This run uses the IHP SG13G2 PDK with a modified .lib file. The gates' delay, capacitance and power values were changed, so the results differ from those of the original IHP SG13G2. The other PDK files (.lef, .gds, wire RC) are unchanged.

[config.mk]
export PLATFORM = ihp-sg13g2
export DESIGN_NAME = col_ctrl
export DESIGN_NICKNAME = d
export VERILOG_FILES = /design/src/rtl/col_pkg.sv /design/src/rtl/col_rr_arb.sv /design/src/rtl/col_ctrl.sv
export SDC_FILE = /design/constraint.sdc
export NUM_CORES = 1
export LEC_CHECK = 0
export BUFFER_PORTS_ARGS = -buffer_cell sg13g2_buf_2
export CAP_MARGIN = 20
export CORE_MARGIN = 22
export CORE_UTILIZATION = 38
export DETAILED_ROUTE_END_ITERATION = 10
export LIB_FILES = /design/modified/sg13g2_stdcell_typ_1p20V_25C.lib
export PLACE_DENSITY = 0.68
export SYNTH_ARGS = -nofsm -noshare
export SYNTH_HDL_FRONTEND = slang
export SYNTH_SLANG_ARGS = --single-unit
[constraint.sdc]
create_clock -name clk -period 1.4 [get_ports clk]
set_clock_uncertainty 0.15 [all_clocks]
set_input_delay 0.14 -clock clk [delete_from_list [all_inputs] [get_ports clk]]
set_output_delay 0.14 -clock clk [all_outputs]
set_load 0.02 [all_outputs]
[src/rtl/col_pkg.sv]
// Shared types and widths for the column-decoder sequencer and its arbiter.
package col_pkg;

  localparam int COL_ADDR_W = 3;
  localparam int COL_DATA_W = 8;
  localparam int PH_CNT_W   = 4;

  typedef enum logic [1:0] {
    IDLE  = 2'd0,
    PRE   = 2'd1,
    DRIVE = 2'd2,
    REL   = 2'd3
  } col_state_t;

  typedef enum logic {
    OP_CAM = 1'b0,
    OP_MAC = 1'b1
  } col_op_t;

endpackage

[src/rtl/col_rr_arb.sv]
// Two-way round-robin arbiter, purely combinational.
// req[0]/req[1] are the two requesters; last = 1 means requester 1 was served
// most recently, so requester 0 wins a tie. en gates all grants off.
module col_rr_arb (
  input  logic       en,
  input  logic [1:0] req,
  input  logic       last,
  output logic [1:0] gnt
);

  // Grant the lone requester, or on a tie the one not served last.
  always_comb begin
    gnt = 2'b00;
    if (en) begin
      case (req)
        2'b01:   gnt = 2'b01;
        2'b10:   gnt = 2'b10;
        2'b11:   gnt = last ? 2'b01 : 2'b10;
        default: gnt = 2'b00;
      endcase
    end
  end

endmodule

[src/rtl/col_ctrl.sv]
// Column-decoder sequencer: arbitrates CAM-write and MAC requests and runs
// each granted operation through precharge -> drive -> release.
// Optional feature macro: COL_CTRL_STATS_EN adds saturating completion
// counters wr_count / mac_count.
//
// state | meaning
// IDLE  | bit lines free, decoder outputs 0, ready may be granted
// PRE   | bit-line precharge (pre_en), PRE_CYC cycles
// DRIVE | bit-line drive with word line on (wl_en), DRV_CYC cycles
// REL   | release, single cycle, done/done_mac pulse
module col_ctrl
  import col_pkg::*;
#(
  parameter int PRE_CYC = 2,
  parameter int DRV_CYC = 3
) (
  input  logic                  clk,
  input  logic                  rst,
  input  logic                  wr_valid,
  input  logic [COL_ADDR_W-1:0] wr_addr,
  output logic                  wr_ready,
  input  logic                  mac_valid,
  input  logic [COL_DATA_W-1:0] mac_data,
  output logic                  mac_ready,
  output logic                  dec_mac_en,
  output logic [COL_ADDR_W-1:0] dec_addr,
  output logic [COL_DATA_W-1:0] dec_data,
  output logic                  pre_en,
  output logic                  wl_en,
  output logic                  busy,
  output logic                  done,
  output logic                  done_mac
`ifdef COL_CTRL_STATS_EN
  ,
  output logic [15:0]           wr_count,
  output logic [15:0]           mac_count
`endif
);

  if (PRE_CYC < 1 || PRE_CYC > 15) begin : g_pre_chk
    $error("col_ctrl: PRE_CYC must be in 1..15");
  end
  if (DRV_CYC < 1 || DRV_CYC > 15) begin : g_drv_chk
    $error("col_ctrl: DRV_CYC must be in 1..15");
  end

  localparam logic [PH_CNT_W-1:0] PRE_LEN = PH_CNT_W'(PRE_CYC);
  localparam logic [PH_CNT_W-1:0] DRV_LEN = PH_CNT_W'(DRV_CYC);
  localparam logic [PH_CNT_W-1:0] CNT_ONE = PH_CNT_W'(1);

  col_state_t          state;
  logic [PH_CNT_W-1:0] cnt;
  col_op_t             last_grant;
  logic [1:0]          gnt;

  col_rr_arb u_arb (
    .en   (state == IDLE),
    .req  ({mac_valid, wr_valid}),
    .last (last_grant == OP_MAC),
    .gnt  (gnt)
  );

  assign wr_ready  = gnt[0];
  assign mac_ready = gnt[1];

  // Phase sequencer; decoder outputs double as the captured payload.
  always_ff @(posedge clk) begin
    if (rst) begin
      state      <= IDLE;
      cnt        <= '0;
      last_grant <= OP_MAC;
      dec_mac_en <= 1'b0;
      dec_addr   <= '0;
      dec_data   <= '0;
      pre_en     <= 1'b0;
      wl_en      <= 1'b0;
      busy       <= 1'b0;
      done       <= 1'b0;
      done_mac   <= 1'b0;
    end else begin
      case (state)
        IDLE: begin
          if (gnt[0]) begin
            state      <= PRE;
            cnt        <= PRE_LEN;
            last_grant <= OP_CAM;
            dec_mac_en <= 1'b0;
            dec_addr   <= wr_addr;
            dec_data   <= '0;
            pre_en     <= 1'b1;
            busy       <= 1'b1;
          end else if (gnt[1]) begin
            state      <= PRE;
            cnt        <= PRE_LEN;
            last_grant <= OP_MAC;
            dec_mac_en <= 1'b1;
            dec_addr   <= '0;
            dec_data   <= mac_data;
            pre_en     <= 1'b1;
            busy       <= 1'b1;
          end
        end
        PRE: begin
          if (cnt == CNT_ONE) begin
            state  <= DRIVE;
            cnt    <= DRV_LEN;
            pre_en <= 1'b0;
            wl_en  <= 1'b1;
          end else begin
            cnt <= cnt - CNT_ONE;
          end
        end
        DRIVE: begin
          if (cnt == CNT_ONE) begin
            state    <= REL;
            cnt      <= '0;
            wl_en    <= 1'b0;
            done     <= 1'b1;
            done_mac <= dec_mac_en;
          end else begin
            cnt <= cnt - CNT_ONE;
          end
        end
        REL: begin
          state      <= IDLE;
          done       <= 1'b0;
          done_mac   <= 1'b0;
          busy       <= 1'b0;
          dec_mac_en <= 1'b0;
          dec_addr   <= '0;
          dec_data   <= '0;
        end
        default: state <= IDLE;
      endcase
    end
  end

`ifdef COL_CTRL_STATS_EN
  // Saturating completion counters, one per operation type.
  always_ff @(posedge clk) begin
    if (rst) begin
      wr_count  <= '0;
      mac_count <= '0;
    end else if (done) begin
      if (!done_mac && wr_count != 16'hFFFF)
        wr_count <= wr_count + 16'd1;
      if (done_mac && mac_count != 16'hFFFF)
        mac_count <= mac_count + 16'd1;
    end
  end
`endif

endmodule
[ihp-sg13g2_excerpts/config.mk]
# Excerpt of ihp-sg13g2/config.mk
# A value set with ?= is a default, which the design's own settings replace.
export DONT_USE_CELLS += \
sg13g2_lgcp_1 \
sg13g2_sighold \
sg13g2_slgcp_1 \
sg13g2_dfrbp_2
export IO_PLACER_V ?= Metal2
export IO_PLACER_H ?= Metal3
export MIN_ROUTING_LAYER    ?= Metal2
export MAX_ROUTING_LAYER    ?= Metal5
[ihp-sg13g2_excerpts/tech.lef]
# Excerpt of ihp-sg13g2/lef/sg13g2_tech.lef
LAYER Metal1
  TYPE ROUTING ;
  DIRECTION HORIZONTAL ;
  PITCH 0.42 ;
  WIDTH 0.16 ;
END Metal1
LAYER Metal2
  TYPE ROUTING ;
  DIRECTION VERTICAL ;
  PITCH 0.48 ;
  WIDTH 0.20 ;
END Metal2
LAYER Metal3
  TYPE ROUTING ;
  DIRECTION HORIZONTAL ;
  PITCH 0.42 ;
  WIDTH 0.20 ;
END Metal3
LAYER Metal4
  TYPE ROUTING ;
  DIRECTION VERTICAL ;
  PITCH 0.48 ;
  WIDTH 0.20 ;
END Metal4
LAYER Metal5
  TYPE ROUTING ;
  DIRECTION HORIZONTAL ;
  PITCH 0.42 ;
  WIDTH 0.20 ;
END Metal5
# Excerpt of ihp-sg13g2/lef/sg13g2_stdcell.lef
SITE CoreSite
  CLASS CORE ;
  SIZE 0.48 BY 3.78 ;
END CoreSite
[ihp-sg13g2_excerpts/setRC.tcl]
# Excerpt of ihp-sg13g2/setRC.tcl
# Resistance in kohm and capacitance in pF, per um of wire. Final timing uses extracted values instead.
set_layer_rc -layer Metal2 -resistance 2.53519E-03 -capacitance 1.69121E-04
set_layer_rc -layer Metal3 -resistance 1.54329E-03 -capacitance 1.82832E-04
set_layer_rc -layer Metal4 -resistance 6.31424E-04 -capacitance 1.66454E-04
set_layer_rc -layer Metal5 -resistance 6.84051E-04 -capacitance 8.57431E-05
set_wire_rc -signal -resistance 2.07259E-03 -capacitance 1.73072E-04
set_wire_rc -clock -resistance 2.48603E-03 -capacitance 1.44812E-04
[ihp-sg13g2_excerpts/modified/cells.lib]
/* modified .lib (not the original values) */
/* Excerpt of the modified library that the flow read. It holds, for a selection of cell families,
   the type with the most instances after synthesis (run 1). It also covers part of the worst setup
   path after layout (run 1). Delay tables are given for some arcs of that path, cut to the rows and
   columns near its slews and loads. Where several tables fit an arc's edges, the slowest sets its
   delay; tables that set no delay on this path are left out. Further tables are examples, with
   their first few index points only. Everything else is left out. */
/* /design/modified/sg13g2_stdcell_typ_1p20V_25C.lib (modified) */
library (sg13g2_stdcell_typ_1p20V_25C) {
  delay_model : table_lookup;
  capacitive_load_unit (1,pf);
  leakage_power_unit : "1pW";
  time_unit : "1ns";
  voltage_unit : "1V";
  nom_voltage : 1.2;
  power_lut_template (POWER_7x7ds1) {
    variable_1 : input_transition_time;
    variable_2 : total_output_net_capacitance;
  }
  lu_table_template (TIMING_DELAY_7x7ds1) {
    variable_1 : input_net_transition;
    variable_2 : total_output_net_capacitance;
  }
  power_lut_template (passive_POWER_7x1ds1) {
    variable_1 : input_transition_time;
  }
  cell (sg13g2_a21oi_1) {
    area : 9.072;
    cell_leakage_power : 125.925;
    pin (Y) {
      direction : "output";
      function : "!((A1*A2)+B1)";
      max_capacitance : 0.3;
      timing () {
        related_pin : "B1";
        timing_sense : negative_unate;
        timing_type : combinational;
        when : "(A1 * !A2)";
        cell_rise (TIMING_DELAY_7x7ds1) {
          index_1 ("0.0186, 0.0966");
          index_2 ("0.001, 0.0234");
          values ( \
            "0.0473494, 0.190334", \
            "0.0764774, 0.228037" \
          );
        }
      }
      internal_power () {
        related_pin : "B1";
        rise_power (POWER_7x7ds1) {
          index_1 ("0.0186, 0.0966");
          index_2 ("0.001, 0.0234, 0.039");
          values ( \
            "0.00359379, 0.00431083, 0.00424468", \
            "0.00349853, 0.00391202, 0.00398898" \
          );
        }
      }
    }
    pin (A1) {
      direction : "input";
      capacitance : 0.00367698;
      rise_capacitance : 0.00364282;
      fall_capacitance : 0.00371114;
    }
    pin (A2) {
      direction : "input";
      capacitance : 0.00372038;
      rise_capacitance : 0.0037769;
      fall_capacitance : 0.00366386;
    }
    pin (B1) {
      direction : "input";
      capacitance : 0.00351151;
      rise_capacitance : 0.00359754;
      fall_capacitance : 0.0034255;
    }
  }
  cell (sg13g2_and4_1) {
    area : 14.5152;
    cell_leakage_power : 173.176;
    pin (X) {
      direction : "output";
      function : "(A*B*C*D)";
      max_capacitance : 0.3;
      timing () {
        related_pin : "A";
        timing_sense : positive_unate;
        timing_type : combinational;
        cell_rise (TIMING_DELAY_7x7ds1) {
          index_1 ("0.0186, 0.0966, 0.174");
          index_2 ("0.001, 0.0234");
          values ( \
            "0.126299, 0.218282", \
            "0.159685, 0.252428", \
            "0.186952, 0.280713" \
          );
        }
      }
    }
    pin (A) {
      direction : "input";
      capacitance : 0.00350726;
      rise_capacitance : 0.00348747;
      fall_capacitance : 0.00352705;
    }
    pin (B) {
      direction : "input";
      capacitance : 0.00369377;
      rise_capacitance : 0.00374478;
      fall_capacitance : 0.00364274;
    }
    pin (C) {
      direction : "input";
      capacitance : 0.00368696;
      rise_capacitance : 0.00375176;
      fall_capacitance : 0.00362217;
    }
    pin (D) {
      direction : "input";
      capacitance : 0.00369874;
      rise_capacitance : 0.00377751;
      fall_capacitance : 0.00361996;
    }
  }
  cell (sg13g2_buf_1) {
    area : 7.2576;
    pin (X) {
      direction : "output";
      function : "A";
      max_capacitance : 0.3;
      timing () {
        related_pin : "A";
        timing_sense : positive_unate;
        timing_type : combinational;
        cell_rise (TIMING_DELAY_7x7ds1) {
          index_1 ("0.0186, 0.0966, 0.174");
          index_2 ("0.001, 0.0234, 0.039, 0.0648");
          values ( \
            "0.0347906, 0.0807205, 0.111224, 0.161573", \
            "0.058082, 0.10446, 0.135012, 0.185283", \
            "0.0726516, 0.119545, 0.15004, 0.200395" \
          );
        }
      }
    }
    pin (A) {
      direction : "input";
      capacitance : 0.00298767;
      rise_capacitance : 0.0030264;
      fall_capacitance : 0.00294895;
    }
  }
  cell (sg13g2_buf_2) {
    area : 9.072;
    cell_leakage_power : 223.3;
    pin (X) {
      direction : "output";
      function : "A";
      max_capacitance : 0.6;
    }
    pin (A) {
      direction : "input";
      capacitance : 0.00345742;
      rise_capacitance : 0.00351516;
      fall_capacitance : 0.00339969;
    }
  }
  cell (sg13g2_dfrbpq_1) {
    area : 48.9888;
    cell_leakage_power : 587.093;
    pin (Q) {
      direction : "output";
      function : "IQ";
      max_capacitance : 0.3;
      timing () {
        related_pin : "CLK";
        timing_sense : non_unate;
        timing_type : rising_edge;
        cell_rise (TIMING_DELAY_7x7ds1) {
          index_1 ("0.0186, 0.0966");
          index_2 ("0.001, 0.0234, 0.039");
          values ( \
            "0.171943, 0.243712, 0.291359", \
            "0.213271, 0.285672, 0.333447" \
          );
        }
      }
    }
    pin (CLK) {
      direction : "input";
      capacitance : 0.00365598;
      rise_capacitance : 0.00391954;
      fall_capacitance : 0.00334848;
      internal_power () {
        rise_power (passive_POWER_7x1ds1) {
          index_1 ("0.0186, 0.0966");
          values ( \
            "0.0171225, 0.0165238" \
          );
        }
      }
    }
    pin (D) {
      direction : "input";
      capacitance : 0.0018739;
      rise_capacitance : 0.00186058;
      fall_capacitance : 0.00188723;
    }
    pin (RESET_B) {
      direction : "input";
      capacitance : 0.00671439;
      rise_capacitance : 0.0067275;
      fall_capacitance : 0.00670346;
    }
    ff (IQ,IQN) {
      clear : "RESET_B'";
      clocked_on : "CLK";
      next_state : "D";
    }
  }
  cell (sg13g2_inv_1) {
    area : 5.4432;
    cell_leakage_power : 97.655;
    pin (Y) {
      direction : "output";
      function : "!(A)";
      max_capacitance : 0.3;
      timing () {
        related_pin : "A";
        timing_sense : negative_unate;
        timing_type : combinational;
        cell_rise (TIMING_DELAY_7x7ds1) {
          index_1 ("0.0186, 0.0966, 0.174");
          index_2 ("0.001, 0.0234, 0.039");
          values ( \
            "0.0236494, 0.0976314, 0.147358", \
            "0.0458084, 0.146486, 0.198193", \
            "0.0568782, 0.185185, 0.242923" \
          );
        }
      }
    }
    pin (A) {
      direction : "input";
      capacitance : 0.00395708;
      rise_capacitance : 0.0040285;
      fall_capacitance : 0.00388568;
    }
  }
  cell (sg13g2_nand2_1) {
    area : 7.2576;
    cell_leakage_power : 117.806;
    pin (Y) {
      direction : "output";
      function : "!(A*B)";
      max_capacitance : 0.3;
      timing () {
        related_pin : "B";
        timing_sense : negative_unate;
        timing_type : combinational;
        cell_rise (TIMING_DELAY_7x7ds1) {
          index_1 ("0.0186, 0.0966");
          index_2 ("0.001, 0.0234");
          values ( \
            "0.0270087, 0.0920417", \
            "0.0532813, 0.136142" \
          );
        }
      }
    }
    pin (A) {
      direction : "input";
      capacitance : 0.00352083;
      rise_capacitance : 0.00357172;
      fall_capacitance : 0.00346995;
    }
    pin (B) {
      direction : "input";
      capacitance : 0.00363331;
      rise_capacitance : 0.00377716;
      fall_capacitance : 0.00348944;
    }
  }
  cell (sg13g2_nand2b_1) {
    area : 9.072;
    pin (Y) {
      direction : "output";
      function : "!(!A_N*B)";
      max_capacitance : 0.3;
      timing () {
        related_pin : "B";
        timing_sense : negative_unate;
        timing_type : combinational;
        cell_fall (TIMING_DELAY_7x7ds1) {
          index_1 ("0.0966, 0.174, 0.3294");
          index_2 ("0.001, 0.0234, 0.039");
          values ( \
            "0.0623925, 0.171325, 0.237504", \
            "0.0769344, 0.202808, 0.272284", \
            "0.0958876, 0.254765, 0.332756" \
          );
        }
      }
    }
    pin (A_N) {
      direction : "input";
      capacitance : 0.00273546;
      rise_capacitance : 0.00277196;
      fall_capacitance : 0.00269896;
    }
    pin (B) {
      direction : "input";
      capacitance : 0.00369095;
      rise_capacitance : 0.00383533;
      fall_capacitance : 0.00354659;
    }
  }
  cell (sg13g2_nor3_1) {
    area : 9.072;
    cell_leakage_power : 107.445;
    pin (Y) {
      direction : "output";
      function : "!(A+B+C)";
      max_capacitance : 0.3;
      timing () {
        related_pin : "A";
        timing_sense : negative_unate;
        timing_type : combinational;
        cell_rise (TIMING_DELAY_7x7ds1) {
          index_1 ("0.0186, 0.0966, 0.174");
          index_2 ("0.001, 0.0234, 0.039");
          values ( \
            "0.0583426, 0.209458, 0.313228", \
            "0.0777784, 0.230268, 0.334364", \
            "0.089582, 0.246759, 0.351017" \
          );
        }
      }
    }
    pin (A) {
      direction : "input";
      capacitance : 0.0033723;
      rise_capacitance : 0.00332655;
      fall_capacitance : 0.00341804;
    }
    pin (B) {
      direction : "input";
      capacitance : 0.00338493;
      rise_capacitance : 0.00337417;
      fall_capacitance : 0.00339571;
    }
    pin (C) {
      direction : "input";
      capacitance : 0.00324661;
      rise_capacitance : 0.00333332;
      fall_capacitance : 0.0031599;
    }
  }
  cell (sg13g2_o21ai_1) {
    area : 9.072;
    cell_leakage_power : 165.898;
    pin (Y) {
      direction : "output";
      function : "!((A1+A2)*B1)";
      max_capacitance : 0.3;
      timing () {
        related_pin : "A2";
        timing_sense : negative_unate;
        timing_type : combinational;
        cell_fall (TIMING_DELAY_7x7ds1) {
          index_1 ("0.0186, 0.0966, 0.174");
          index_2 ("0.001, 0.0234, 0.039");
          values ( \
            "0.0436479, 0.148377, 0.219625", \
            "0.0694478, 0.187303, 0.25947", \
            "0.0835511, 0.219394, 0.294983" \
          );
        }
      }
      internal_power () {
        related_pin : "B1";
        rise_power (POWER_7x7ds1) {
          index_1 ("0.0186, 0.0966, 0.174");
          index_2 ("0.001, 0.0234");
          values ( \
            "0.00277909, 0.00362184", \
            "0.00252741, 0.00323452", \
            "0.00277073, 0.00299714" \
          );
        }
      }
    }
    pin (A1) {
      direction : "input";
      capacitance : 0.00384357;
      rise_capacitance : 0.00394917;
      fall_capacitance : 0.00373797;
    }
    pin (A2) {
      direction : "input";
      capacitance : 0.00380828;
      rise_capacitance : 0.0040214;
      fall_capacitance : 0.00359517;
    }
    pin (B1) {
      direction : "input";
      capacitance : 0.00365898;
      rise_capacitance : 0.00376157;
      fall_capacitance : 0.00355639;
    }
  }
  cell (sg13g2_or2_1) {
    area : 9.072;
    cell_leakage_power : 147.066;
    pin (X) {
      direction : "output";
      function : "(A+B)";
      max_capacitance : 0.3;
      timing () {
        related_pin : "A";
        timing_sense : positive_unate;
        timing_type : combinational;
        cell_rise (TIMING_DELAY_7x7ds1) {
          index_1 ("0.0186, 0.0966");
          index_2 ("0.001, 0.0234");
          values ( \
            "0.0383294, 0.0831919", \
            "0.0636007, 0.108819" \
          );
        }
      }
    }
    pin (A) {
      direction : "input";
      capacitance : 0.003555;
      rise_capacitance : 0.00354139;
      fall_capacitance : 0.00356859;
    }
    pin (B) {
      direction : "input";
      capacitance : 0.00330785;
      rise_capacitance : 0.0033825;
      fall_capacitance : 0.00323319;
    }
  }
  cell (sg13g2_tiehi) {
    area : 7.2576;
    cell_leakage_power : 43.5496;
    pin (L_HI) {
      direction : "output";
      function : "1";
    }
  }
  cell (sg13g2_xnor2_1) {
    area : 14.5152;
    cell_leakage_power : 148.023;
    pin (Y) {
      direction : "output";
      function : "!(A^B)";
      max_capacitance : 0.3;
      timing () {
        related_pin : "A";
        timing_sense : non_unate;
        timing_type : combinational;
        cell_rise (TIMING_DELAY_7x7ds1) {
          index_1 ("0.0186, 0.0966, 0.174");
          index_2 ("0.001, 0.0234, 0.039");
          values ( \
            "0.0647314, 0.221834, 0.328853", \
            "0.097506, 0.260114, 0.367566", \
            "0.117866, 0.293177, 0.401557" \
          );
        }
      }
    }
    pin (A) {
      direction : "input";
      capacitance : 0.00584666;
      rise_capacitance : 0.00588118;
      fall_capacitance : 0.00581214;
    }
    pin (B) {
      direction : "input";
      capacitance : 0.00529184;
      rise_capacitance : 0.00531399;
      fall_capacitance : 0.00526969;
    }
  }
}
# results with the modified .lib
== After elaboration in Yosys (flattened, before gate mapping) ==
Index checks and enable logic that the tools add are counted.
Storage, ports and cells
  register bits: 24
  output and inout port bits: 19
Cells by class
  add/subtract/negate cells: 1
  equal/unequal tests: 10
  multiplexer cells: 31
  reductions and logical operators: 14
Operators by type and width (count)
  4-bit 2-to-1 mux: 4
  8-bit 2-to-1 mux: 2
  8-bit one-hot mux with 2 select lines: 1
  2-bit 2-to-1 mux: 6
  1-bit one-hot mux with 2 select lines: 6
  4-bit one-hot mux with 3 select lines: 1
  2-bit nonzero test: 5
  3-bit AND reduction: 3
  2-bit equality test, second input constant: 4
  2-bit one-hot mux with 4 select lines: 1
  2-bit AND reduction: 4
  1-bit 2-to-1 mux: 6
  3-bit 2-to-1 mux: 2
  2-bit one-hot mux with 3 select lines: 1
  3-bit one-hot mux with 2 select lines: 1
  2-bit by 1-bit equality test with 1-bit output, second input constant: 2
  4-bit by 1-bit equality test with 1-bit output, second input constant: 1
  2-bit inequality test, second input constant: 2
  4-bit by 1-bit subtractor with 4-bit output, second input constant: 1
  3-bit inequality test, second input constant: 1
  3-bit nonzero test: 1
  2-bit logical NOT: 1

== Logic depth before layout (Yosys ltp) ==
Gate-level depths: netlist (run 1).
  depth after elaboration: 6
  mapped depth: 6
  depth with buffers taken out: 4

== By module ==
A second synthesis (run 1) with hierarchy kept.
Second synthesis, totals
  cells, all modules: 136
  area total of the unflattened synthesis: 2220.8 um2
Modules (own cells, without submodules)
  col_ctrl: times used 1, cells an instance 131, area each 2164.5 um2, sequential area each 1175.7 um2
  col_rr_arb: times used 1, cells an instance 5, area each 56.2 um2, sequential area each 0.0 um2

== Worst setup path before layout (run 1) ==
Ideal clock, no wire load.
  kind: reg-to-reg
  start point: register cnt[0]
  end point: register done_mac
  setup time: 0.157 ns
  data arrival time: 0.711 ns
  data required time: 1.093 ns
  setup slack: 0.382 ns
  stages on the path, launching flop included: 5
  buffers on the path: 0
  cell sequence: dfrbpq_1 -> nor2b_2 -> and2_2 -> nand3_1 -> a221oi_1
Between the ends
  cells in the longest elaborated chain, start to end: 3
Ends and longest elaborated chain
  start: declaration: line col_ctrl.sv:52  | logic [PH_CNT_W-1:0] cnt;
  start signal: assignment: line col_ctrl.sv:110  | cnt <= cnt - CNT_ONE;
  start signal: assignment: line col_ctrl.sv:121  | cnt <= cnt - CNT_ONE;
  4-bit by 1-bit equality test with 1-bit output: line col_ctrl.sv:114  | if (cnt == CNT_ONE) begin
  2-bit inequality test (no source line)
  2-bit AND reduction (no source line)
  end signal: assignment: line col_ctrl.sv:119  | done_mac <= dec_mac_en;
  end: declaration: line col_ctrl.sv:32  | output logic done_mac
No other way between the ends.
A chain may end at the register's enable or synchronous reset.

== Worst setup path after layout (run 1) ==
  start point: register state[1]
  end point: register cnt[0]
Between the ends
  cells in the longest elaborated chain, start to end: 4
Ends and longest elaborated chain
  start: declaration: line col_ctrl.sv:51  | col_state_t state;
  start signal: assignment: line col_ctrl.sv:69  | state <= IDLE;
  start signal: assignment: line col_ctrl.sv:84  | state <= PRE;
  start signal: assignment: line col_ctrl.sv:93  | state <= PRE;
  2-bit logical NOT: line col_ctrl.sv:57, col_ctrl.sv:81
  2-bit 2-to-1 mux: line col_rr_arb.sv:14  | if (en) begin
  4-bit 2-to-1 mux / 3-bit inequality test (equally long branches)
  4-bit one-hot mux with 3 select lines / 2-bit AND reduction (equally long branches)
Parallel ways exist; a longest one is shown, timed or not.

== Cells and area after synthesis (run 1), for the excerpt's cell types ==
Cells by type
  dfrbpq_1: count 24, area 1175.7 um2
  o21ai_1: count 21, area 190.5 um2
  inv_1: count 14, area 76.2 um2
  nand2_1: count 13, area 94.3 um2
  a21oi_1: count 12, area 108.9 um2
  nand2b_1: count 9, area 81.6 um2
  nor3_1: count 4, area 36.3 um2
  buf_2: count 3, area 27.2 um2
  or2_1: count 2, area 18.1 um2
  and4_1: count 1, area 14.5 um2
  xnor2_1: count 1, area 14.5 um2
  tiehi: count 1, area 7.3 um2
  other types (18): count 41, area 475.4 um2
  all cells: count 146, area 2320.6 um2

== Worst setup path after layout (run 1), arc by arc ==
With extracted wires. A load is pins plus wire; the timer also models wire resistance, so a delay can differ from the table's value at that load.
Launch
  kind: reg-to-reg
  launch clock arrival: 0.1378 ns
Arc by arc
  dfrbpq_1: timing arc CLK -> Q, transitions rise -> rise, input wire delay 0.0000 ns, input transition 0.0374 ns, fanout 5, load 0.0303 pF, cell delay 0.2746 ns, output arrival 0.4124 ns
  buf_1: timing arc A -> X, transitions rise -> rise, input wire delay 0.0002 ns, input transition 0.1411 ns, fanout 8, load 0.0415 pF, cell delay 0.1481 ns, output arrival 0.5608 ns
  buf_1: timing arc A -> X, transitions rise -> rise, input wire delay 0.0006 ns, input transition 0.1220 ns, fanout 7, load 0.0331 pF, cell delay 0.1281 ns, output arrival 0.6895 ns
  nand2b_1: timing arc B -> Y, transitions rise -> fall, input wire delay 0.0001 ns, input transition 0.0984 ns, fanout 2, load 0.0089 pF, cell delay 0.1014 ns, output arrival 0.7910 ns
  nand2_1: timing arc B -> Y, transitions fall -> rise, input wire delay 0.0000 ns, input transition 0.0712 ns, fanout 1, load 0.0051 pF, cell delay 0.0587 ns, output arrival 0.8498 ns
  o21ai_1: timing arc A2 -> Y, transitions rise -> fall, input wire delay 0.0000 ns, input transition 0.0516 ns, fanout 1, load 0.0048 pF, cell delay 0.0734 ns, output arrival 0.9232 ns
  a21oi_1: timing arc B1 -> Y, transitions fall -> rise, input wire delay 0.0000 ns, input transition 0.0615 ns, fanout 1, load 0.0059 pF, cell delay 0.0955 ns, output arrival 1.0188 ns
End of the path
  data arrival time: 1.0188 ns
  data required time: 1.2436 ns
  setup slack: 0.2248 ns

# results with the modified .lib
==> run summary, run 1 <==
SYNTHESIS
-------------------------------------------------------------------------------------
Xor/xnor share of the synthesized area                                         0.625%
Synthesized instance count                                                        146
Combinational family with the most area after synthesis                  simple AND/OR/NAND/NOR gates
Leading post-synthesis cells by cell area                                sg13g2_dfrbpq_1, sg13g2_o21ai_1, sg13g2_a21oi_1, sg13g2_nand2_1, sg13g2_nand2_2
Compound-cell area share of the yosys netlist                                   16.6%
Flip-flop and latch count after synthesis                                          24
Area leader, netlist                                                     sg13g2_dfrbpq_1
Share of synthesized area occupied by flip-flops and latches                    50.7%
Top cells by instance count after synthesis                              sg13g2_dfrbpq_1, sg13g2_o21ai_1, sg13g2_inv_1
Yosys cell types                                                                   30
Multiplexer fraction of the synthesized cell area                                  0%
Most frequently used flop master after synthesis                         sg13g2_dfrbpq_1
Average size of a mapped cell                                               15.9 um^2
Number of synthesis warnings                                                        1
Area fraction in and, or, nand and nor cells after synthesis                    24.1%
Mapped Area                                                                 2320 um^2
Top-count cell post-synth                                                sg13g2_dfrbpq_1
Share of Yosys cell area claimed by the top area cell type                      50.7%

ROUTE
-------------------------------------------------------------------------------------
DRT Wirelength                                                                4410 um
Via count                                                                        1104
Detailed-route DRC error count                                                      0
First-pass detailed-route iteration total                                           4
Number of vias per cell after detailed routing                                   5.21
Post-detailed-route count of antenna-violating nets                                 0
Count of routing violations after the opening detailed-route iteration             47
Mean routed wirelength per cell                                               20.8 um

STA
-------------------------------------------------------------------------------------
Final setup violation count                                                         0
Number of hold-slack violations in the final timing report                          0
Measured slew at the worst slew-check pin                                    0.238 ns
Share of the clock period used by the worst path after layout                   83.9%
RSZ-0062 raised after global routing                                               no
Slew margin rel.                                                                90.5%
Tmin final                                                                    1.18 ns
Pins over their fanout limit                                                        0
Worst hold-check slack                                                     0.00337 ns
Max Transition Viols Final                                                          0
Setup total negative slack                                                       0 ns
Top achievable clock speed                                                    851 MHz

JOB
-------------------------------------------------------------------------------------
Reported max-cap violation count                                                    0

CRITICAL PATH
-------------------------------------------------------------------------------------
Sort of element at the start of the critical path                                flop
Biggest fanout along the worst timing path                                          8
Arrival time at the worst endpoint                                            1.02 ns
Class of the most critical setup path                                      reg -> reg
Endpoint required time on the critical path                                   1.24 ns
Cell type of the slowest stage on the worst timing path                  sg13g2_dfrbpq_1
Category of the worst setup path capture point                                   flop
Worst reg-to-reg setup slack                                                  0.22 ns
Cell Chain, Critical Path                                                buf_1 -> buf_1 -> nand2b_1 -> nand2_1 -> o21ai_1 -> a21oi_1
Crit-path most repeated cell                                             sg13g2_buf_1
Largest stage delay on the critical path                                      0.27 ns

CLOCK TREE
-------------------------------------------------------------------------------------
CTS Root Buffer Type                                                     sg13g2_buf_4
Clock-pin slew on the worst setup and hold paths                              0.04 ns
Largest buffer count on any clock path                                              2
Insertion delay of the later-clocked pin in the worst-skew pair               0.14 ns
Htree depth                                                                         2
TritonCTS clock tree                                                            built
Total clock sinks                                                                  24
Num CTS Buffers                                                                     5

CELLS AND AREA
-------------------------------------------------------------------------------------
Ratio of cells with drive above 1 in the final layout                           26.9%
Post-layout nets                                                                  229
Area delta synth->final                                                         25.2%
Multi-input gate area in the final layout                                    958 um^2
Filler Cells Inserted                                                             358
Area taken by flip-flops and latches                                        1180 um^2
Antenna diode count                                                                 0

FLOORPLANNING
-------------------------------------------------------------------------------------
Effective utilization at floorplan                                              39.5%
Well Taps                                                                           0
Die width                                                                      122 um
Die Span Y                                                                     122 um
Standard cell core area                                                     5880 um^2
Area enclosed by the die boundary                                          14900 um^2
Rows                                                                               20
# IOs                                                                              34

POWER
-------------------------------------------------------------------------------------
Power density relative to cell area                                       772 nW/um^2
Reported leakage power                                                       0.164 uW
Peak supply drop                                                              4960 uV

PLACED DESIGN
-------------------------------------------------------------------------------------
Detailed placement HPWL                                                       3430 um
IO buf count                                                                       33
RePlAce Congestion                                                              0.481

GLOBAL ROUTE
-------------------------------------------------------------------------------------
Global-route wire length before repair                                        7010 um
Number of antenna violations at the first check in global routing                   0
Tot GR Track Use                                                                4.35%
Pin count of the biggest net entering global routing                                9
GR Overflow Total                                                                   0
Via count of the first global-routing pass                                       1160

STATUS
-------------------------------------------------------------------------------------
Status                                                                   complete, no violations

HOLD PATH
-------------------------------------------------------------------------------------
Worst hold path type                                                        in -> reg

## cell families (layout without fill, tap and decap cells)
logic type,count (synthesis),count (layout)
xor+xnor,1,1
buf+inv,22,65
compound gates,39,39
other cells,1,24
simple gates,59,59
flops,24,24
## critical path, delay by kind of cell, from the launching register on
family	cells	cell delay, ns
AOI/OAI and AO/OA	2	0.17
and+or+nand+nor	2	0.16
buffers and inverters	2	0.28
DFF	1	0.27
## worst paths after layout
check / startpoint / endpoint / depth (start not counted)
setup reg to reg: state[1] / cnt[0] / 6
hold reg to reg: dec_data[0] / dec_data[0] / 2
setup / recovery: state[1] / cnt[0] / 6
hold / removal: mac_data[7] / dec_data[7] / 3
## cells in the final DEF, fill, tap and decap left out, drive strengths merged
master and instances:
nand3b 1, a221oi 4, and2 2, and4 1, nor2 7, nand2b 9
or2 2, nand3 5, a21oi 13, nor3 4, xnor2 1, and3 1
tiehi 24, o21ai 21, dlygate4sd3 5, inv 16, dfrbpq 24, nor4 3
nand2 21, a21o 1, buf 44, nor2b 3
## sequential cells by signal (all words and copies together), names as in the netlist
signal	count
dec_data	8
cnt	4
dec_addr	3
state	2
busy	1
dec_mac_en	1
done	1
done_mac	1
last_grant	1
pre_en	1
wl_en	1
## stage by stage
step                util (%)  std cells  setup slack, ns  cell area (um^2)  power (uW)
finish                  49.4        212            0.225              2900        2240
CTS                     49.1        211            0.231              2890        2250
global route            49.4        212            0.135              2900        2310
floorplan                  -        169            0.382              2490        1770
detailed placement      46.8        202            0.249              2750        1850
global placement        46.8        202            0.236              2750        1850
## report_power, final
group / internal, uW / switching, uW
Sequential: 1530 / 35.9
Combinational: 141 / 145
Clock: 214 / 176
Total: 1890 / 356
## metal layers
metal / vias to the layer above / track usage [%] / wire length [um]
Metal1: 615 / - / -
Metal2: 475 / 11.0 / 2410
Metal3: 14 / 6.95 / 1960
Metal4: 0 / 0 / 44
Metal5: - / 0 / 0
## repair_timing
action                     4_1_cts  5_1_grt
hold buffers                     4        1
setup buffers                    0        0
hold endpoints to repair         4        1
setup endpoints to repair        0        0
resized for setup                0        0
## layout make-up
type	instances	share of cell area [%]
sequential	24	40.5
multi-input combinational	99	33.0
timing repair buffer	44	14.9
tie	24	6.00
inverter	16	3.12
clock buffer	5	2.50
No activity file was read; power rests on OpenSTA's default activity.
==> run 2: changes to the inputs <==
==> constraint.sdc (replaced) <==
create_clock -name clk -period 1.2 [get_ports clk]
set_clock_uncertainty 0.15 [all_clocks]
set_input_delay 0.12 -clock clk [delete_from_list [all_inputs] [get_ports clk]]
set_output_delay 0.12 -clock clk [all_outputs]
set_load 0.02 [all_outputs]
# results with the modified .lib
==> run 2 against run 1 <==
Compared with the run above: sequential power grew 15%; flip-flop and latch count is the same; utilization grew 2.6 points; sequential share of layout area shrank 2.0 points; first-iteration DRC count grew 74%; cell area grew 5.3%; final cell count grew 7.1%; routed wire length grew 6.6%; count of clock-buffer cells in the layout is the same; critical endpoint is now dec_data[1].
==> run summary, run 2 (same netlist as run 1, synthesis figures left out) <==
STATUS
-------------------------------------------------------------------------------------
Status                                                                   complete, no violations   unchanged

CLOCK TREE
-------------------------------------------------------------------------------------
CTS Root Buffer Type                                                     sg13g2_buf_4   unchanged
Htree depth                                                                         2   unchanged
Num CTS Buffers                                                                     5   unchanged
Total clock sinks                                                                  24   unchanged
Insertion delay of the later-clocked pin in the worst-skew pair               0.14 ns   about the same
Clock-pin slew on the worst setup and hold paths                              0.04 ns   about the same
Largest buffer count on any clock path                                              2   unchanged
TritonCTS clock tree                                                            built   unchanged

GLOBAL ROUTE
-------------------------------------------------------------------------------------
Global-route wire length before repair                                        7280 um   was 7010 um
Pin count of the biggest net entering global routing                                9   unchanged
Number of antenna violations at the first check in global routing                   0   unchanged
Via count of the first global-routing pass                                       1243   was 1160
GR Overflow Total                                                                   0   unchanged
Tot GR Track Use                                                                4.64%   was 4.35%

FLOORPLANNING
-------------------------------------------------------------------------------------
Well Taps                                                                           0   unchanged
Area enclosed by the die boundary                                          14900 um^2   unchanged
Standard cell core area                                                     5880 um^2   unchanged
Effective utilization at floorplan                                              39.5%   unchanged
Die width                                                                      122 um   unchanged
Rows                                                                               20   unchanged
# IOs                                                                              34   unchanged
Die Span Y                                                                     122 um   unchanged

STA
-------------------------------------------------------------------------------------
Measured slew at the worst slew-check pin                                    0.152 ns   was 0.238 ns
RSZ-0062 raised after global routing                                               no   unchanged
Worst hold-check slack                                                      0.0173 ns   was 0.00337 ns
Top achievable clock speed                                                    887 MHz   was 851 MHz
Setup total negative slack                                                       0 ns   unchanged
Max Transition Viols Final                                                          0   unchanged
Slew margin rel.                                                                93.9%   was 90.5%
Share of the clock period used by the worst path after layout                   93.9%   was 83.9%
Number of hold-slack violations in the final timing report                          0   unchanged
Tmin final                                                                    1.13 ns   was 1.18 ns
Final setup violation count                                                         0   unchanged
Pins over their fanout limit                                                        0   unchanged

POWER
-------------------------------------------------------------------------------------
Peak supply drop                                                              9900 uV   was 4960 uV
Power density relative to cell area                                       868 nW/um^2   was 772 nW/um^2
Reported leakage power                                                       0.160 uW   was 0.164 uW
Final Power                                                                   2660 uW   was 2240 uW

CELLS AND AREA
-------------------------------------------------------------------------------------
Highest-count cells in the layout ignoring fill and taps                 sg13g2_buf_2, sg13g2_tiehi, sg13g2_dfrbpq_1   was sg13g2_buf_2, sg13g2_dfrbpq_1, sg13g2_tiehi
Post-layout nets                                                                  244   was 229
Ratio of cells with drive above 1 in the final layout                           25.1%   was 26.9%
Register bank with the most flops                                            dec_data   unchanged
Area delta synth->final                                                         31.8%   was 25.2%
Antenna diode count                                                                 0   unchanged
Flip-flop count of the largest register after layout                                8   unchanged
Most frequent standard cell in the layout excluding fill and tap cells   sg13g2_buf_2   unchanged
Summed area of non-filler cells in the final layout                         3060 um^2   was 2900 um^2
Largest registers in the final layout                                    dec_data: 8 flops, cnt: 4 flops, dec_addr: 3 flops   unchanged

HOLD PATH
-------------------------------------------------------------------------------------
Worst hold path type                                                        in -> reg   unchanged

ROUTE
-------------------------------------------------------------------------------------
Number of vias per cell after detailed routing                                   5.03   was 5.21
Post-detailed-route count of antenna-violating nets                                 0   unchanged
Detailed-route DRC error count                                                      0   unchanged
Routed Metal4 length                                                            89 um   was 44 um
Metal2 wire length                                                            2650 um   was 2410 um
Count of routing violations after the opening detailed-route iteration             82   was 47
WL Metal3                                                                     1970 um   was 1960 um
Via count                                                                        1142   was 1104
Mean routed wirelength per cell                                               20.7 um   was 20.8 um
First-pass detailed-route iteration total                                           4   unchanged
DRT Wirelength                                                                4710 um   was 4410 um

CRITICAL PATH
-------------------------------------------------------------------------------------
Category of the worst setup path capture point                                   flop   unchanged
Class of the most critical setup path                                      reg -> reg   unchanged
Endpoint required time on the critical path                                   1.03 ns   was 1.24 ns
Crit-path most repeated cell                                             sg13g2_buf_1   unchanged
Buffers & Inverters on Critical Path                                                2   unchanged
Arrival time at the worst endpoint                                            0.96 ns   was 1.02 ns
Cell Chain, Critical Path                                                buf_1 -> a21oi_2 -> nand2b_1 -> buf_1 -> o21ai_1   was buf_1 -> buf_1 -> nand2b_1 -> nand2_1 -> o21ai_1 -> a21oi_1
Cell type of the slowest stage on the worst timing path                  sg13g2_dfrbpq_1   unchanged
Biggest fanout along the worst timing path                                          8   unchanged
Sort of element at the start of the critical path                                flop   unchanged
Kind of cell adding the most delay to the critical path                  compound AO/OA/AOI/OAI gates   was buffers and inverters
Largest stage delay on the critical path                                      0.21 ns   was 0.27 ns

JOB
-------------------------------------------------------------------------------------
Reported max-cap violation count                                                    0   unchanged

PLACED DESIGN
-------------------------------------------------------------------------------------
RePlAce Congestion                                                              0.476   was 0.481
Detailed placement HPWL                                                       3710 um   was 3430 um
Placed cell area                                                            2820 um^2   was 2750 um^2
IO buf count                                                                       33   unchanged

==> run 2: worst reg2reg max path: stages, from the launching register on <==
cell and delay (ns):
sg13g2_dfrbpq_1 0.21, sg13g2_buf_1 0.11, sg13g2_a21oi_2 0.12, sg13g2_nand2b_1 0.10, sg13g2_buf_1 0.12, sg13g2_o21ai_1 0.15
==> run 2: where the power goes <==
part / internal, uW / switching, uW / total, uW
Clock: 250 / 202 / 452
Combinational: 193 / 195 / 389
Sequential: 1790 / 27.7 / 1810
Total: 2230 / 425 / 2660
==> run 2: per-layer routing <==
layer,track usage (%),up-vias,part of all wire [%]
Metal5,0,-,0
Metal2,11.8,479,56
Metal1,-,650,-
Metal3,7.27,13,42
Metal4,0,0,1.9
==> run 2: path summary, 6_finish.rpt <==
check	cells after the start	endpoint	slack, ns	from
worst max-delay path	5	dec_data[1]	0.07	state[0]
worst min-delay path	3	dec_addr[0]	0.02	wr_addr[0]
worst max register to register	5	dec_data[1]	0.07	state[0]
worst min register to register	2	dec_data[3]	0.20	dec_data[3]
==> run 2: per-stage QoR <==
step / utilization [%] / setup slack (ns) / std cells
3_3_place_gp: 48.0 / 0.114 / 212
3_5_place_dp: 48.0 / 0.0850 / 212
2_1_floorplan: - / 0.182 / 169
5_1_grt: 52.0 / 0.0183 / 227
4_1_cts: 51.7 / 0.0678 / 226
6_report: 52.0 / 0.0728 / 227
==> run 2: cell type report <==
cell class	instances	area, um^2
sequential	24	1180
clock buffer	5	72.6
multi-input combinational	99	958
tie	24	174
timing repair buffer	59	586
inverter	16	90.7
fill	357	2820
==> run 2: timing repair <==
action | in CTS | in global routing
endpoints found under the hold margin | 9 | 1
resized for setup | 0 | 1
hold buffers | 9 | 1
endpoints found under the setup margin | 0 | 1
setup buffers | 0 | 0
==> run 3: changes to the inputs <==
--- a/config.mk
+++ b/config.mk
@@ -11,7 +11,8 @@
 export CORE_UTILIZATION = 38
 export DETAILED_ROUTE_END_ITERATION = 10
 export LIB_FILES = /design/modified/sg13g2_stdcell_typ_1p20V_25C.lib
-export PLACE_DENSITY = 0.68
+export PLACE_DENSITY = 0.69
 export SYNTH_ARGS = -nofsm -noshare
 export SYNTH_HDL_FRONTEND = slang
+export SYNTH_HIERARCHICAL = 1
 export SYNTH_SLANG_ARGS = --single-unit
==> constraint.sdc (replaced) <==
create_clock -name clk -period 1.14 [get_ports clk]
set_clock_uncertainty 0.15 [all_clocks]
set_input_delay 0.114 -clock clk [delete_from_list [all_inputs] [get_ports clk]]
set_output_delay 0.114 -clock clk [all_outputs]
set_load 0.02 [all_outputs]
# results with the modified .lib
==> run 3 against run 2 <==
Compared with the run above: the run now ends with negative setup slack unresolved; non-clock buffer count up 17; register-to-register slack got worse by 0.12 ns; count of clock-buffer cells in the layout up 3; synthesized area fell by 4.3%; global-route usage decreased by 0.17 points; highest routed layer unchanged.
==> run summary, run 3 <==
STATUS
-------------------------------------------------------------------------------------
Status                                                                   complete, but fails checks   was complete, no violations
Failing checks                                                           negative setup slack

STA
-------------------------------------------------------------------------------------
Number of hold-slack violations in the final timing report                          0   unchanged
Setup slack of the critical path after layout                              -0.0443 ns   was 0.0728 ns
Measured slew at the worst slew-check pin                                    0.151 ns   was 0.152 ns
Final setup violation count                                                        12   was 0
Pins over their fanout limit                                                        0   unchanged
Max Transition Viols Final                                                          0   unchanged
Tmin final                                                                    1.18 ns   was 1.13 ns
RSZ-0062 raised after global routing                                              yes   was no
Share of the clock period used by the worst path after layout                    104%   was 93.9%
Slew margin rel.                                                                94.0%   was 93.9%
Top achievable clock speed                                                    844 MHz   was 887 MHz

CRITICAL PATH
-------------------------------------------------------------------------------------
Sort of element at the start of the critical path                                flop   unchanged
Reg2reg path depth                                                                  7   was 5
Class of the most critical setup path                                      reg -> reg   unchanged
Endpoint required time on the critical path                                   0.97 ns   was 1.03 ns
Category of the worst setup path capture point                                   flop   unchanged
Biggest fanout along the worst timing path                                          4   was 8
Arrival time at the worst endpoint                                            1.01 ns   was 0.96 ns

GLOBAL ROUTE
-------------------------------------------------------------------------------------
GR Overflow Total                                                                   0   unchanged
Number of antenna violations at the first check in global routing                   0   unchanged
Tot GR Track Use                                                                4.47%   was 4.64%
Via count of the first global-routing pass                                       1156   was 1243
Global-route wire length before repair                                        7050 um   was 7280 um
Pin count of the biggest net entering global routing                                9   unchanged

CLOCK TREE
-------------------------------------------------------------------------------------
Insertion delay of the later-clocked pin in the worst-skew pair               0.14 ns   about the same
TritonCTS clock tree                                                            built   unchanged
Total clock sinks                                                                  24   unchanged
Num CTS Buffers                                                                     5   unchanged
Htree depth                                                                         2   unchanged
CTS Root Buffer Type                                                     sg13g2_buf_4   unchanged
Largest buffer count on any clock path                                              2   unchanged
Clock-pin slew on the worst setup and hold paths                              0.04 ns   about the same

ROUTE
-------------------------------------------------------------------------------------
Mean routed wirelength per cell                                               18.9 um   was 20.7 um
Number of vias per cell after detailed routing                                   4.72   was 5.03
Count of routing violations after the opening detailed-route iteration             29   was 82
Detailed-route DRC error count                                                      0   unchanged
First-pass detailed-route iteration total                                           4   unchanged
DRT Wirelength                                                                4510 um   was 4710 um
Post-detailed-route count of antenna-violating nets                                 0   unchanged
Via count                                                                        1123   was 1142

PLACED DESIGN
-------------------------------------------------------------------------------------
IO buf count                                                                       33   unchanged
Placed cell area                                                            2820 um^2   unchanged
Placed Cells incl. Taps                                                           213   was 212
Detailed placement HPWL                                                       3520 um   was 3710 um
RePlAce Congestion                                                              0.525   was 0.476

FLOORPLANNING
-------------------------------------------------------------------------------------
Well Taps                                                                           0   unchanged
Effective utilization at floorplan                                              38.5%   was 39.5%
# IOs                                                                              34   unchanged
Rows                                                                               20   unchanged
Die Span Y                                                                     120 um   was 122 um
Die width                                                                      120 um   was 122 um
Standard cell core area                                                     5770 um^2   was 5880 um^2
Area enclosed by the die boundary                                          14500 um^2   was 14900 um^2

POWER
-------------------------------------------------------------------------------------
Final Power                                                                   3890 uW   was 2660 uW
Power density relative to cell area                                      1230 nW/um^2   was 868 nW/um^2
Peak supply drop                                                             10800 uV   was 9900 uV
Reported leakage power                                                       0.152 uW   was 0.160 uW

SYNTHESIS
-------------------------------------------------------------------------------------
Most frequently used flop master after synthesis                         sg13g2_dfrbpq_1   unchanged
Share of synthesized area occupied by flip-flops and latches                    52.9%   was 50.7%
Yosys cell types                                                                   30   unchanged
Share of Yosys cell area claimed by the top area cell type                      52.9%   was 50.7%
Average size of a mapped cell                                               16.3 um^2   was 15.9 um^2
Area leader, netlist                                                     sg13g2_dfrbpq_1   unchanged
Synthesized instance count                                                        136   was 146
Number of synthesis warnings                                                        4   was 1
Mapped Area                                                                 2220 um^2   was 2320 um^2
Top cells by instance count after synthesis                              sg13g2_dfrbpq_1, sg13g2_nand2_1, sg13g2_inv_1   was sg13g2_dfrbpq_1, sg13g2_o21ai_1, sg13g2_inv_1
Flip-flop and latch count after synthesis                                          24   unchanged
Leading post-synthesis cells by cell area                                sg13g2_dfrbpq_1, sg13g2_o21ai_1, sg13g2_nand2_1, sg13g2_a21oi_1, sg13g2_inv_1   was sg13g2_dfrbpq_1, sg13g2_o21ai_1, sg13g2_a21oi_1, sg13g2_nand2_1, sg13g2_nand2_2
Top-count cell post-synth                                                sg13g2_dfrbpq_1   unchanged

CELLS AND AREA
-------------------------------------------------------------------------------------
Register bank with the most flops                                            dec_data   unchanged
Final Instance Count excl. Fillers                                                238   was 227
Final design utilization                                                        54.9%   was 52.0%
Most frequent standard cell in the layout excluding fill and tap cells   sg13g2_buf_2   unchanged
Antenna diode count                                                                 0   unchanged
Ratio of cells with drive above 1 in the final layout                           25.2%   was 25.1%
Post-layout nets                                                                  252   was 244
Area delta synth->final                                                         42.6%   was 31.8%
Flip-flop count of the largest register after layout                                8   unchanged
Summed area of non-filler cells in the final layout                         3170 um^2   was 3060 um^2
Largest registers in the final layout                                    dec_data: 8 flops, cnt: 4 flops, dec_addr: 3 flops   unchanged
Highest-count cells in the layout ignoring fill and taps                 sg13g2_buf_2, sg13g2_buf_1, sg13g2_tiehi   was sg13g2_buf_2, sg13g2_tiehi, sg13g2_dfrbpq_1

JOB
-------------------------------------------------------------------------------------
Reported max-cap violation count                                                    0   unchanged

HOLD PATH
-------------------------------------------------------------------------------------
Worst hold path stage count                                                         3   unchanged
Worst hold path type                                                        in -> reg   unchanged

-- run 3: worst paths after layout --
check | start | slack (ns) | to
hold reg to reg | done | 0.16 | done
setup / recovery | state[1] | -0.04 | dec_addr[0]
hold / removal | mac_data[7] | 0.004 | dec_data[7]
setup reg to reg | state[1] | -0.04 | dec_addr[0]
-- run 3: what timing repair did --
action / 4_1_cts / 5_1_grt
setup buffers: 8 / 3
pin swaps: 6 / 8
resized for setup: 2 / 9
endpoints found under the hold margin: 6 / 1
hold buffers: 6 / 1
endpoints found under the setup margin: 16 / 23
-- run 3: cells by family after synthesis --
kind of cell / count (synthesis) / synth area share (%)
multiplexers: 2 / 1.63
buffers and inverters: 21 / 7.52
AND/OR/NAND/NOR: 49 / 19.2
AO/OA/AOI/OAI: 38 / 17.7
XOR/XNOR: 1 / 0.654
flip-flops: 24 / 52.9
other: 1 / 0.327
-- run 3: worst max-delay path: stages, from the launching register on --
cell and delay (ns):
sg13g2_dfrbpq_1 0.20, sg13g2_or2_2 0.11, sg13g2_inv_4 0.04, sg13g2_nand2_2 0.05
sg13g2_a21oi_2 0.11, sg13g2_buf_2 0.08, sg13g2_nand3b_1 0.12, sg13g2_o21ai_1 0.16
-- run 3: metal layers --
layer	vias up	part of all wire, %	GRT usage, %	wire length, um
Metal1	657	-	-	-
Metal4	0	1.9	0	84
Metal2	451	55	11.4	2480
Metal5	-	0	0	0
Metal3	15	43	7.06	1940
-- run 3: per-stage QoR --
| stage | setup slack (ns) | hold slack [ns] | setup TNS (ns) |
|---|---|---|---|
| after global routing | -0.103 | 0.0104 | -0.917 |
| after floorplan | -0.175 | 0.0228 | -2.88 |
| after global placement | -0.0462 | 0.143 | -0.0553 |
| after CTS | -0.0499 | 0.0000601 | -0.159 |
| final | -0.0443 | 0.00433 | -0.160 |
| after detailed placement | -0.0701 | 0.143 | -0.213 |
-- run 3: where the power goes --
group          switching (uW)  internal, uW
sequential               86.2          2120
clock                     219           310
combinational             555           604
-- run 3: area by class of cell --
cell class,instances,area [um^2]
fillers,342,2600
flip-flops and latches,24,1180
multi-input cells,90,905
repair buffers,76,722
tie cells,24,174
clock buffers,8,94.3
inverters,16,92.5
